`src/rtl/sccb_responder_pkg.sv`:
```
// Shared types and constants for the SCCB responder and its line synchronizer.
package sccb_pkg;

    // Transaction-level states of the responder.
    typedef enum logic [3:0] {
        ST_IDLE      = 4'd0,
        ST_ID        = 4'd1,
        ST_ID_ACK    = 4'd2,
        ST_SUB       = 4'd3,
        ST_SUB_ACK   = 4'd4,
        ST_WDATA     = 4'd5,
        ST_WDATA_ACK = 4'd6,
        ST_RDATA     = 4'd7,
        ST_RDATA_ACK = 4'd8,
        ST_IGNORE    = 4'd9
    } sccb_state_e;

    // Bit counter spans 0..8 (eight data bits plus the ninth/ack bit).
    localparam int                   BIT_CNT_W    = 4;
    localparam logic [BIT_CNT_W-1:0] BIT_CNT_LAST = 4'd7;
    localparam logic [BIT_CNT_W-1:0] BIT_CNT_MAX  = 4'd8;

    // ID byte layout: device ID in [7:1], R/W flag in bit 0 (1 = read).
    localparam int ID_RW_BIT  = 0;
    localparam int ID_DEV_LSB = 1;

    // Build an ID byte from a 7-bit device ID and the R/W flag.
    function automatic logic [7:0] sccb_id_byte(input logic [6:0] dev, input logic rw);
        return {dev, rw};
    endfunction

endpackage

```
`src/rtl/sccb_responder_line_sync.sv`:
```
// Synchronizes scl/sda into the system clock domain and detects scl edges
// plus bus START/STOP conditions. Idle bus level is high, so the flops
// reset to 1 to avoid spurious edges after reset.
module sccb_line_sync #(
    parameter int SYNC_STAGES = 2
) (
    input  logic clk,
    input  logic rst_n,
    input  logic scl,
    input  logic sda,
    output logic sda_s,
    output logic scl_rise,
    output logic scl_fall,
    output logic start_det,
    output logic stop_det
);

    logic [SYNC_STAGES-1:0] scl_sync_r;
    logic [SYNC_STAGES-1:0] sda_sync_r;
    logic                   scl_d_r;
    logic                   sda_d_r;
    logic                   scl_s;

    // Synchronizer chains followed by one delay flop for edge detection.
    always_ff @(posedge clk or negedge rst_n) begin
        if (!rst_n) begin
            scl_sync_r <= {SYNC_STAGES{1'b1}};
            sda_sync_r <= {SYNC_STAGES{1'b1}};
            scl_d_r    <= 1'b1;
            sda_d_r    <= 1'b1;
        end else begin
            scl_sync_r <= {scl_sync_r[SYNC_STAGES-2:0], scl};
            sda_sync_r <= {sda_sync_r[SYNC_STAGES-2:0], sda};
            scl_d_r    <= scl_sync_r[SYNC_STAGES-1];
            sda_d_r    <= sda_sync_r[SYNC_STAGES-1];
        end
    end

    assign scl_s     = scl_sync_r[SYNC_STAGES-1];
    assign sda_s     = sda_sync_r[SYNC_STAGES-1];
    assign scl_rise  = scl_s & ~scl_d_r;
    assign scl_fall  = ~scl_s & scl_d_r;
    // sda may only move while scl is stable high for a START/STOP.
    assign start_det = scl_s & scl_d_r & sda_d_r & ~sda_s;
    assign stop_det  = scl_s & scl_d_r & ~sda_d_r & sda_s;

endmodule

```
`src/rtl/sccb_responder.sv`:
```
// SCCB target emulating a camera sensor's 8-bit register file.
// Optional build macro SCCB_RESP_ACK_DRIVE_EN: when defined the responder
// pulls sda low during the ID/sub-address/write-data ack bits; otherwise the
// ninth bit is a don't-care and sda stays released.
module sccb_responder
    import sccb_pkg::*;
#(
    parameter logic [6:0] DEV_ID      = 7'h21,
    parameter int         REG_DEPTH   = 256,
    parameter int         SYNC_STAGES = 2
) (
    input  logic       axi_clk,
    input  logic       axi_rst_n,
    input  logic       scl,
    input  logic       sda_i,
    output logic       sda_oe,
    output logic       reg_wr_en,
    output logic [7:0] reg_wr_addr,
    output logic [7:0] reg_wr_data,
    output logic       busy,
    output logic [7:0] sub_addr
);

`ifdef SCCB_RESP_ACK_DRIVE_EN
    localparam logic ACK_DRIVE = 1'b1;
`else
    localparam logic ACK_DRIVE = 1'b0;
`endif

    logic sda_s, scl_rise, scl_fall, start_det, stop_det;

    sccb_line_sync #(.SYNC_STAGES(SYNC_STAGES)) u_line_sync (
        .clk       (axi_clk),
        .rst_n     (axi_rst_n),
        .scl       (scl),
        .sda       (sda_i),
        .sda_s     (sda_s),
        .scl_rise  (scl_rise),
        .scl_fall  (scl_fall),
        .start_det (start_det),
        .stop_det  (stop_det)
    );

    sccb_state_e          state_r, state_n;
    logic [BIT_CNT_W-1:0] bit_cnt_r, bit_cnt_n;
    logic [6:0]           shift_r, shift_n;
    logic [7:0]           sub_addr_r, sub_addr_n;
    logic                 busy_r, busy_n;
    logic                 sda_oe_r, sda_oe_n;
    logic [7:0]           rd_byte_r, rd_byte_n;
    logic                 wr_en_r, wr_en_n;
    logic [7:0]           wr_addr_r, wr_addr_n;
    logic [7:0]           wr_data_r, wr_data_n;
    logic [7:0]           regs_r [REG_DEPTH];
    logic [7:0]           rx_byte_s;
    logic [7:0]           rd_data_s;
    logic                 addr_ok_s;

    // Byte as it stands once the current bit is shifted in (MSB first).
    assign rx_byte_s = {shift_r, sda_s};
    assign addr_ok_s = (int'(sub_addr_r) < REG_DEPTH);

    // Register read mux; out-of-range sub-addresses read as zero.
    always_comb begin
        if (addr_ok_s) begin
            rd_data_s = regs_r[sub_addr_r];
        end else begin
            rd_data_s = 8'h00;
        end
    end

    // Next-state and output decode; START/STOP override any bit activity.
    always_comb begin
        state_n    = state_r;
        bit_cnt_n  = bit_cnt_r;
        shift_n    = shift_r;
        sub_addr_n = sub_addr_r;
        busy_n     = busy_r;
        sda_oe_n   = sda_oe_r;
        rd_byte_n  = rd_byte_r;
        wr_en_n    = 1'b0;
        wr_addr_n  = wr_addr_r;
        wr_data_n  = wr_data_r;
        if (start_det) begin
            state_n   = ST_ID;
            bit_cnt_n = 4'd0;
            sda_oe_n  = 1'b0;
        end else if (stop_det) begin
            state_n   = ST_IDLE;
            bit_cnt_n = 4'd0;
            sda_oe_n  = 1'b0;
            busy_n    = 1'b0;
        end else begin
            case (state_r)
                ST_ID, ST_SUB, ST_WDATA: begin
                    if (scl_rise) begin
                        shift_n = rx_byte_s[6:0];
                        if (bit_cnt_r == BIT_CNT_LAST) begin
                            bit_cnt_n = 4'd0;
                            if (state_r == ST_ID) begin
                                if (rx_byte_s[7:ID_DEV_LSB] == DEV_ID) begin
                                    busy_n  = 1'b1;
                                    state_n = ST_ID_ACK;
                                end else begin
                                    state_n = ST_IGNORE;
                                end
                            end else if (state_r == ST_SUB) begin
                                sub_addr_n = rx_byte_s;
                                state_n    = ST_SUB_ACK;
                            end else begin
                                wr_en_n   = 1'b1;
                                wr_addr_n = sub_addr_r;
                                wr_data_n = rx_byte_s;
                                state_n   = ST_WDATA_ACK;
                            end
                        end else begin
                            bit_cnt_n = bit_cnt_r + 4'd1;
                        end
                    end else begin
                        state_n = state_r;
                    end
                end
                ST_ID_ACK, ST_SUB_ACK, ST_WDATA_ACK: begin
                    // First fall opens the ack bit, second fall closes it.
                    if (scl_fall) begin
                        if (bit_cnt_r == 4'd0) begin
                            sda_oe_n  = ACK_DRIVE;
                            bit_cnt_n = 4'd1;
                        end else begin
                            bit_cnt_n = 4'd0;
                            sda_oe_n  = 1'b0;
                            if (state_r == ST_ID_ACK) begin
                                if (shift_r[ID_RW_BIT]) begin
                                    state_n   = ST_RDATA;
                                    rd_byte_n = {rd_data_s[6:0], 1'b0};
                                    sda_oe_n  = ~rd_data_s[7];
                                    bit_cnt_n = 4'd1;
                                end else begin
                                    state_n = ST_SUB;
                                end
                            end else if (state_r == ST_SUB_ACK) begin
                                state_n = ST_WDATA;
                            end else begin
                                state_n = ST_IGNORE;
                            end
                        end
                    end else begin
                        state_n = state_r;
                    end
                end
                ST_RDATA: begin
                    // bit_cnt counts bits already put on the bus.
                    if (scl_fall) begin
                        if (bit_cnt_r == BIT_CNT_MAX) begin
                            sda_oe_n  = 1'b0;
                            bit_cnt_n = 4'd0;
                            state_n   = ST_RDATA_ACK;
                        end else begin
                            sda_oe_n  = ~rd_byte_r[7];
                            rd_byte_n = {rd_byte_r[6:0], 1'b0};
                            bit_cnt_n = bit_cnt_r + 4'd1;
                        end
                    end else begin
                        state_n = state_r;
                    end
                end
                ST_RDATA_ACK: begin
                    if (scl_rise) begin
                        shift_n = {shift_r[6:1], sda_s};
                    end else if (scl_fall) begin
                        if (!shift_r[0]) begin
                            state_n   = ST_RDATA;
                            rd_byte_n = {rd_data_s[6:0], 1'b0};
                            sda_oe_n  = ~rd_data_s[7];
                            bit_cnt_n = 4'd1;
                        end else begin
                            state_n  = ST_IGNORE;
                            sda_oe_n = 1'b0;
                        end
                    end else begin
                        state_n = state_r;
                    end
                end
                default: begin
                    state_n  = state_r;
                    sda_oe_n = 1'b0;
                end
            endcase
        end
    end

    // Protocol state and registered outputs.
    always_ff @(posedge axi_clk or negedge axi_rst_n) begin
        if (!axi_rst_n) begin
            state_r    <= ST_IDLE;
            bit_cnt_r  <= 4'd0;
            shift_r    <= 7'd0;
            sub_addr_r <= 8'h00;
            busy_r     <= 1'b0;
            sda_oe_r   <= 1'b0;
            rd_byte_r  <= 8'h00;
            wr_en_r    <= 1'b0;
            wr_addr_r  <= 8'h00;
            wr_data_r  <= 8'h00;
        end else begin
            state_r    <= state_n;
            bit_cnt_r  <= bit_cnt_n;
            shift_r    <= shift_n;
            sub_addr_r <= sub_addr_n;
            busy_r     <= busy_n;
            sda_oe_r   <= sda_oe_n;
            rd_byte_r  <= rd_byte_n;
            wr_en_r    <= wr_en_n;
            wr_addr_r  <= wr_addr_n;
            wr_data_r  <= wr_data_n;
        end
    end

    // Register file; written on the same edge that raises reg_wr_en.
    always_ff @(posedge axi_clk or negedge axi_rst_n) begin
        if (!axi_rst_n) begin
            for (int i = 0; i < REG_DEPTH; i++) begin
                regs_r[i] <= 8'h00;
            end
        end else if (wr_en_n && addr_ok_s) begin
            regs_r[sub_addr_r] <= rx_byte_s;
        end
    end

    assign sda_oe      = sda_oe_r;
    assign reg_wr_en   = wr_en_r;
    assign reg_wr_addr = wr_addr_r;
    assign reg_wr_data = wr_data_r;
    assign busy        = busy_r;
    assign sub_addr    = sub_addr_r;

endmodule

```
`config.mk`:
```
export PLATFORM = asap7
export DESIGN_NAME = sccb_responder
export DESIGN_NICKNAME = d
export VERILOG_FILES = /design/src/rtl/sccb_responder_pkg.sv /design/src/rtl/sccb_responder_line_sync.sv /design/src/rtl/sccb_responder.sv
export SDC_FILE = /design/constraint.sdc
export NUM_CORES = 2
export LEC_CHECK = 0
export BUFFER_PORTS_ARGS = -buffer_cell BUFx2_ASAP7_75t_R
export CAP_MARGIN = 20
export CORE_MARGIN = 2
export CORE_UTILIZATION = 65
export CORNER = BC
export CTS_BUF_LIST = BUFx8_ASAP7_75t_R
export CTS_CLUSTER_DIAMETER = 50
export CTS_CLUSTER_SIZE = 24
export DETAILED_ROUTE_END_ITERATION = 16
export GPL_TIMING_DRIVEN = 0
export PLACE_DENSITY_LB_ADDON = 0.25
export SLEW_MARGIN = 5
export SYNTH_ARGS = -nofsm -noshare
export SYNTH_HDL_FRONTEND = slang
export SYNTH_SLANG_ARGS = --single-unit
```
`constraint.sdc`:
```
# times in ps, capacitances in fF
create_clock -name axi_clk -period 290 [get_ports axi_clk]
set_input_delay 58 -clock axi_clk [delete_from_list [all_inputs] [get_ports axi_clk]]
set_output_delay 58 -clock axi_clk [all_outputs]
set_load 2 [all_outputs]
```
Word level (Yosys, flattened, before mapping)
Index checks and enable logic that the tools add are counted.
Word-level totals
  register bits: 2104
  bits of input ports: 4
  output and inout port bits: 27
  word-level logic and storage cells: 422
Cells by class
  add/sub/neg operators: 1
  $lt $le $gt $ge: 2
  equal/unequal tests: 32
  mux-type cells: 76
  bitwise logic cells: 19
  reduce and logical (&&, ||, !) cells: 21
Operators by type and width (count)
  bitwise mux 2048 bit: 1
  two-way mux 4 bit: 25
  two-way mux 8 bit: 12
  binary-select mux 8 bit (select 8 bit): 1
  demux 8 bit (select 8 bit): 1
  != test 4 bit, second input constant: 9
  case mux 4 bit (4 select lines): 2
  two-way mux 1 bit: 28
  case mux 8 bit (3 select lines): 1
  != test 2 bit, second input constant: 11
  AND reduction 7 bit: 3
  == test 4 x 3 -> 1 bit, second input constant: 5
  AND reduction 5 bit: 3
  case mux 7 bit (2 select lines): 1
  AND reduction 12 bit: 1
  nonzero test 2 bit: 6
  inverter 1 bit: 11
  greater-or-equal comparator 9 bit, second input constant: 1
  < comparator 9 x 1 -> 1 bit, second input constant: 1
  inverter 8 -> 9 bit: 1
  AND reduction 9 bit: 1
  == test 4 x 2 -> 1 bit, second input constant: 2
  == test 4 bit, second input constant: 2
  AND 1 bit: 7
  other kinds (14): 15

Longest topological paths before layout
  word-level depth: 12
  depth in mapped cells: 12
  mapped depth without buffers: 8

Modules after synthesis
From an unflattened synthesis, not the netlist that was laid out.
Second synthesis, totals
  cells, all modules: 11464
  area total of the unflattened synthesis: 1658.446 sq um
Modules (own cells, without submodules)
  sccb_responder: times used 1, cells an instance 11447, area each 1655.413 sq um, sequential area each 794.931 sq um
  sccb_line_sync: times used 1, cells an instance 17, area each 3.033 sq um, sequential area each 2.274 sq um

Least setup slack after synthesis
OpenSTA, ideal clock, no wires.
  path type: register -> register
  start point: register state_r[0]
  end point: register regs_r[1992] (netlist name)
  library setup time: 15.2 ps
  data arrival time: 254.3 ps
  required time: 274.8 ps
  path slack: 20.5 ps
  stages on the path, launching flop included: 12
  path buffers: 3
  period minus slack after synthesis: 269.5 ps
  cell sequence: DFFASRHQNx1 INVx2 NAND2x2 NOR2x2 AND2x4 AND3x2 BUFx6f AND3x1 BUFx3 BUFx4f NAND2x2 AOI21x1
On the way
  longest elaborated chain between the ends: 8
  elaborated cells between the ends (all ways): 11
  classes of those cells: eq/ne: 3; mux: 7; reduce/logical: 1
RTL lines
  start, declared: line sccb_responder.sv:44  | sccb_state_e state_r, state_n;
  start signal, assigned: line sccb_responder.sv:206  | state_r <= state_n;
  == test 4 x 2 -> 1 bit: line sccb_responder.sv:94, sccb_responder.sv:107
  two-way mux 1 bit: line sccb_responder.sv:107  | end else if (state_r == ST_SUB) begin
  two-way mux 1 bit: line sccb_responder.sv:100  | if (state_r == ST_ID) begin
  two-way mux 1 bit: line sccb_responder.sv:98  | if (bit_cnt_r == BIT_CNT_LAST) begin
  two-way mux 1 bit: line sccb_responder.sv:96  | if (scl_rise) begin
  two-way mux 1 bit (*): line sccb_responder.sv:94  | case (state_r)
  two-way mux 1 bit (*): line sccb_responder.sv:88  | end else if (stop_det) begin
  two-way mux 1 bit (*): line sccb_responder.sv:84  | if (start_det) begin
  end signal, assigned by index: line sccb_responder.sv:226  | regs_r[sub_addr_r] <= rx_byte_s;
  end, declared: line sccb_responder.sv:54  | logic [7:0] regs_r [REG_DEPTH];
Mark *: on every way between the ends. The rest lies on a longest branch, timed or not.
A chain may end at the register's enable or synchronous reset.

Worst setup path in the final report
  start point: register sub_addr_r[0] (netlist: sub_addr[0])
  end point: register rd_byte_r[5]
On the way
  longest elaborated chain between the ends: 9
  elaborated cells between the ends (all ways): 12
  classes of those cells: mux: 11; bitwise: 1
RTL lines
  start, declared: line sccb_responder.sv:47  | logic [7:0] sub_addr_r, sub_addr_n;
  start signal, assigned: line sccb_responder.sv:209  | sub_addr_r <= sub_addr_n;
  inverter 8 -> 9 bit (implied by the code) (*): line sccb_responder.sv:66  | rd_data_s = regs_r[sub_addr_r];
  binary-select mux 8 bit (select 8 bit) (*): line sccb_responder.sv:66
  two-way mux 8 bit (implied by the code) (*) (2 in series): line sccb_responder.sv:66
  two-way mux 8 bit: line sccb_responder.sv:133  | if (shift_r[ID_RW_BIT]) begin
  two-way mux 8 bit: line sccb_responder.sv:132  | if (state_r == ST_ID_ACK) begin
  two-way mux 8 bit: line sccb_responder.sv:126  | if (bit_cnt_r == 4'd0) begin
  two-way mux 8 bit: line sccb_responder.sv:125  | if (scl_fall) begin
  case mux 8 bit (3 select lines) (*): line sccb_responder.sv:94
  end signal, assigned: line sccb_responder.sv:212  | rd_byte_r <= rd_byte_n;
  end, declared: line sccb_responder.sv:50  | logic [7:0] rd_byte_r, rd_byte_n;
Mark *: on every way between the ends. The rest lies on a longest branch, timed or not. The select of a mux whose other input is x is not followed.

==> results.md <==
* Outcome: finished with violations
* Violated checks: max-slew violations, negative setup slack
* Max frequency at 2720 MHz
* Reg2reg setup slack at -78 ps
* Num rows at between 150 and 200
* Area leader, netlist: DFFASRHQNx1
* Clk sinks at 2,103
* DP HPWL at roughly 54,000 um
* CORE AREA at around 2600 um2
* Top cells by count, synth: 2,168 x AND3x1, 2,103 x DFFASRHQNx1, 2,056 x AOI21x1
* H-tree depth at 3
* Antenna Cells at 0
* Worst R2R End: rd_byte_r[5]
* CP arrival at 459 ps
* Crit path time final at 368 ps
* Share of cells above drive strength 1 at 0.226
* Synthesis-stage register bit count at between 2,000 and 2,500
* Starting Density at 0.655
* Share of synthesized registers carrying an async set or reset at 1.00
* CP max FO at 10
* Routed WL at just under 80,000 um
* Family with the most delay on the worst path: buffers and inverters
* Worst Skew at around 13 ps
* Nets at 13,900
* Post-synthesis compound-gate area fraction at 0.241
* I/O pins at 31
* Measured slew at the worst slew-check pin at 520 ps
* Leakage at 1.04 uW
* Port Buffers at 30
* Largest family of logic cells by synthesized area: compound AO/OA/AOI/OAI gates
* DR WL M3 at between 30,000 and 40,000 um
* DRC at 0
* Count leader, synth: AND3x1
* Worst r2r src: sub_addr[0]
* Sequence of cells on the critical path: BUFx6f, BUFx6f, BUFx3, BUFx4f, OA211x2, OA33x2, AND3x1, OR5x1, AND3x1, OA21x2
* Clk buf depth at 3
* Critical-path top delay cell: OA211x2
* Top cells by area, synth: DFFASRHQNx1 47%, AOI21x1 14%, AND3x1 11%
* CP max stage delay at roughly 48 ps
* Mapped Area at between 1500 and 2000 um2
* Worst setup EP type: register
* Die Y at roughly 55 um
* Final clock period utilization by the worst path at 1.27
* CTS Buf Count at a little under 100
* Top_reg_cell synth: DFFASRHQNx1
* FF-to-FF path depth at 10
* WL M2 at 13,700 um
* Critical Path Start Type: register
* Vias in the first global route at about 120k
* M4 wire len at ~21,000 um
* Vias per cell at 10.7
* Simple-Gate Fraction of Synth Area at 0.201
* Pwr Density at about 9000 nW/um2
* Yosys warnings at 1
* Clock Latency Late Sink at between 100 and 150 ps
* Crit path buffers/inverters at 4
* Distinct cells, synth at 40
* Top-area cell type share of the netlist area at 0.471
* Sequential share of the synthesized area at 0.471
* Worst hold slack at 1.28 ps
* First-pass DRT Iterations at 10
* Pin count of the biggest net entering global routing at around 130
* Grt total ovfl at 0
* Mapped Cells at around 11,000
* Slew Viols, Final at about 140
* Xor/xnor cell area share of the yosys netlist at 0.0000948
* First-pass GRT wire length at about 98,000 um
* Clock transition at the registers of the reported paths at ~23 ps
* Post-synthesis adder-cell area fraction at 0
* Total track usage at 0.288
* Total negative setup slack at -43,712 ps
* Slew Limit Headroom at -0.625
* Worst hold path class: input pin to async pin
* Routability cong. at just under 0.8
* Worst vdd ir at a little under 7000 uV
* Max cap viols at 0
* Total die area at around 3000 um2
* Area delta synth->final at 11.9%
* Final setup vio count at 2,136
* CTS tree: built
* Die span in x at approximately 55 um
* Req. time, crit path at 381 ps
* Fin. Hold Viols at 0
* Via Count at ~150k
* Crit Path Class: register to register
* Final setup margin at -77.7 ps
* Clk root buf: BUFx8
* Syn Area/Cell at ~0.15 um2
* Drt wl/cell at between 5 and 6 um
* Antenna-violating nets left at 0
* RSZ-0062 raised after global routing: true
* DR iter-0 viols at 7,692
registers in the layout (all words and copies together) (netlist names):
signal                  cells
state_r                     4
bit_cnt_r                   4
u_line_sync.scl_sync_r      2
sub_addr                    8
busy                        1
reg_wr_data                 8
rd_byte_r                   7
regs_r                   2048
reg_wr_addr                 8
u_line_sync.sda_d_r         1
shift_r                     7
reg_wr_en                   1
u_line_sync.sda_sync_r      2
u_line_sync.scl_d_r         1
sda_oe                      1
worst max path at each step:
stage	cells past startpoint	endpoint	slack, ps	startpoint
4_1_cts	12	rd_byte_r[5]	-49	sub_addr[1]
3_3_place_gp	1	u_line_sync.scl_d_r	-4010	axi_rst_n
6_report	10	rd_byte_r[5]	-78	sub_addr[0]
3_5_place_dp	8	regs_r[1435]	-110	sub_addr[0]
2_1_floorplan	11	regs_r[1992]	20	state_r[0]
5_1_grt	11	rd_byte_r[4]	-56	sub_addr[1]
kinds of logic (layout without fill, tap and decap cells):
group | after synthesis | count (layout)
buffers and inverters | 2176 | 2538
other | 1 | 2103
AOI/OAI and AO/OA | 3477 | 3477
xor gates and xnor gates | 1 | 1
and+or+nand+nor | 3713 | 3713
DFF | 2103 | 2103
report_power, final:
group	switching, uW	internal, uW
registers	62.0	6000
clock network	3520	1570
logic	4370	1590
final cells by class:
| cell class | count | area (um2) |
|---|---|---|
| repair buffers | 258 | 38.2 |
| tie cells | 2103 | 92.0 |
| clock buffers | 98 | 17.1 |
| multi-input cells | 7191 | 751 |
| well taps | 566 | 16.5 |
| flip-flops and latches | 2103 | 797 |
| fillers | 12000 | 691 |
| clock inverters | 7 | 1.06 |
| plain buffers | 1168 | 136 |
| inverters | 1007 | 44.3 |
repair_timing:
action,CTS,global route
pin swaps,55,89
setup endpoints to repair,2064,2742
endpoints found under the hold margin,67,0
setup buffers,30,102
gates cloned,5,57
resized for setup,678,549
hold buffers,13,0
worst register-to-register path, stage delays in order (launching register included):
cell and delay [ps]:
DFFASRHQNx1 44, BUFx6f 17, BUFx6f 39, BUFx3 25, BUFx4f 38, OA211x2 70
OA33x2 27, AND3x1 18, OR5x1 45, AND3x1 24, OA21x2 19
placed cells by master (no fill, tap or decap), types with 5 or more instances in the layout:
cell         instances
OA21x2              77
BUFx16f             25
OA211x2            965
BUFx4f             141
BUFx2              594
INVx2                5
OR3x1               68
BUFx4               12
TIEHIx1           2103
BUFx5                5
AO33x2              24
OR4x1                8
OR2x2               29
NAND2x2            263
BUFx8              105
AND2x2              19
AND2x4               9
BUFx10               8
BUFx12f            174
INVx3                7
BUFx6f             248
AND3x1            2160
NAND2x1           1090
NOR2x1               8
OR5x1               16
AND4x2               8
BUFx24               5
NOR2x2               5
DFFASRHQNx1       2103
AND3x4               7
AND4x1              15
AOI21x1           2056
INVx1              998
OAI21x1             19
OA33x2             198
AO21x1             116
AO221x1             10
BUFx3              207
layer usage:
layer  track usage  vias to the layer above  part of all wire
M7          0.0142                        -             0.012
M6          0.0326                      416             0.032
M5           0.189                     1959              0.12
M4           0.252                     6755              0.27
M3           0.487                    25700              0.39
M2           0.503                    77500              0.18
M1               -                    42600                 -
per-stage QoR:
step / utilization / worst slack [ps] / std cells / total power (uW) / instance area, um2
after CTS: 0.717 / -49.3 / 14300 / 16300 / 1850
after floorplan: - / 20.5 / 13600 / 9810 / 1780
final: 0.733 / -77.7 / 14500 / 17100 / 1890
after global routing: 0.733 / -55.9 / 14500 / 17000 / 1890
after detailed placement: 0.700 / -110 / 14200 / 11600 / 1810
after global placement: 0.698 / -4010 / 14200 / 11400 / 1800
Power figures use the tool's default switching activity.
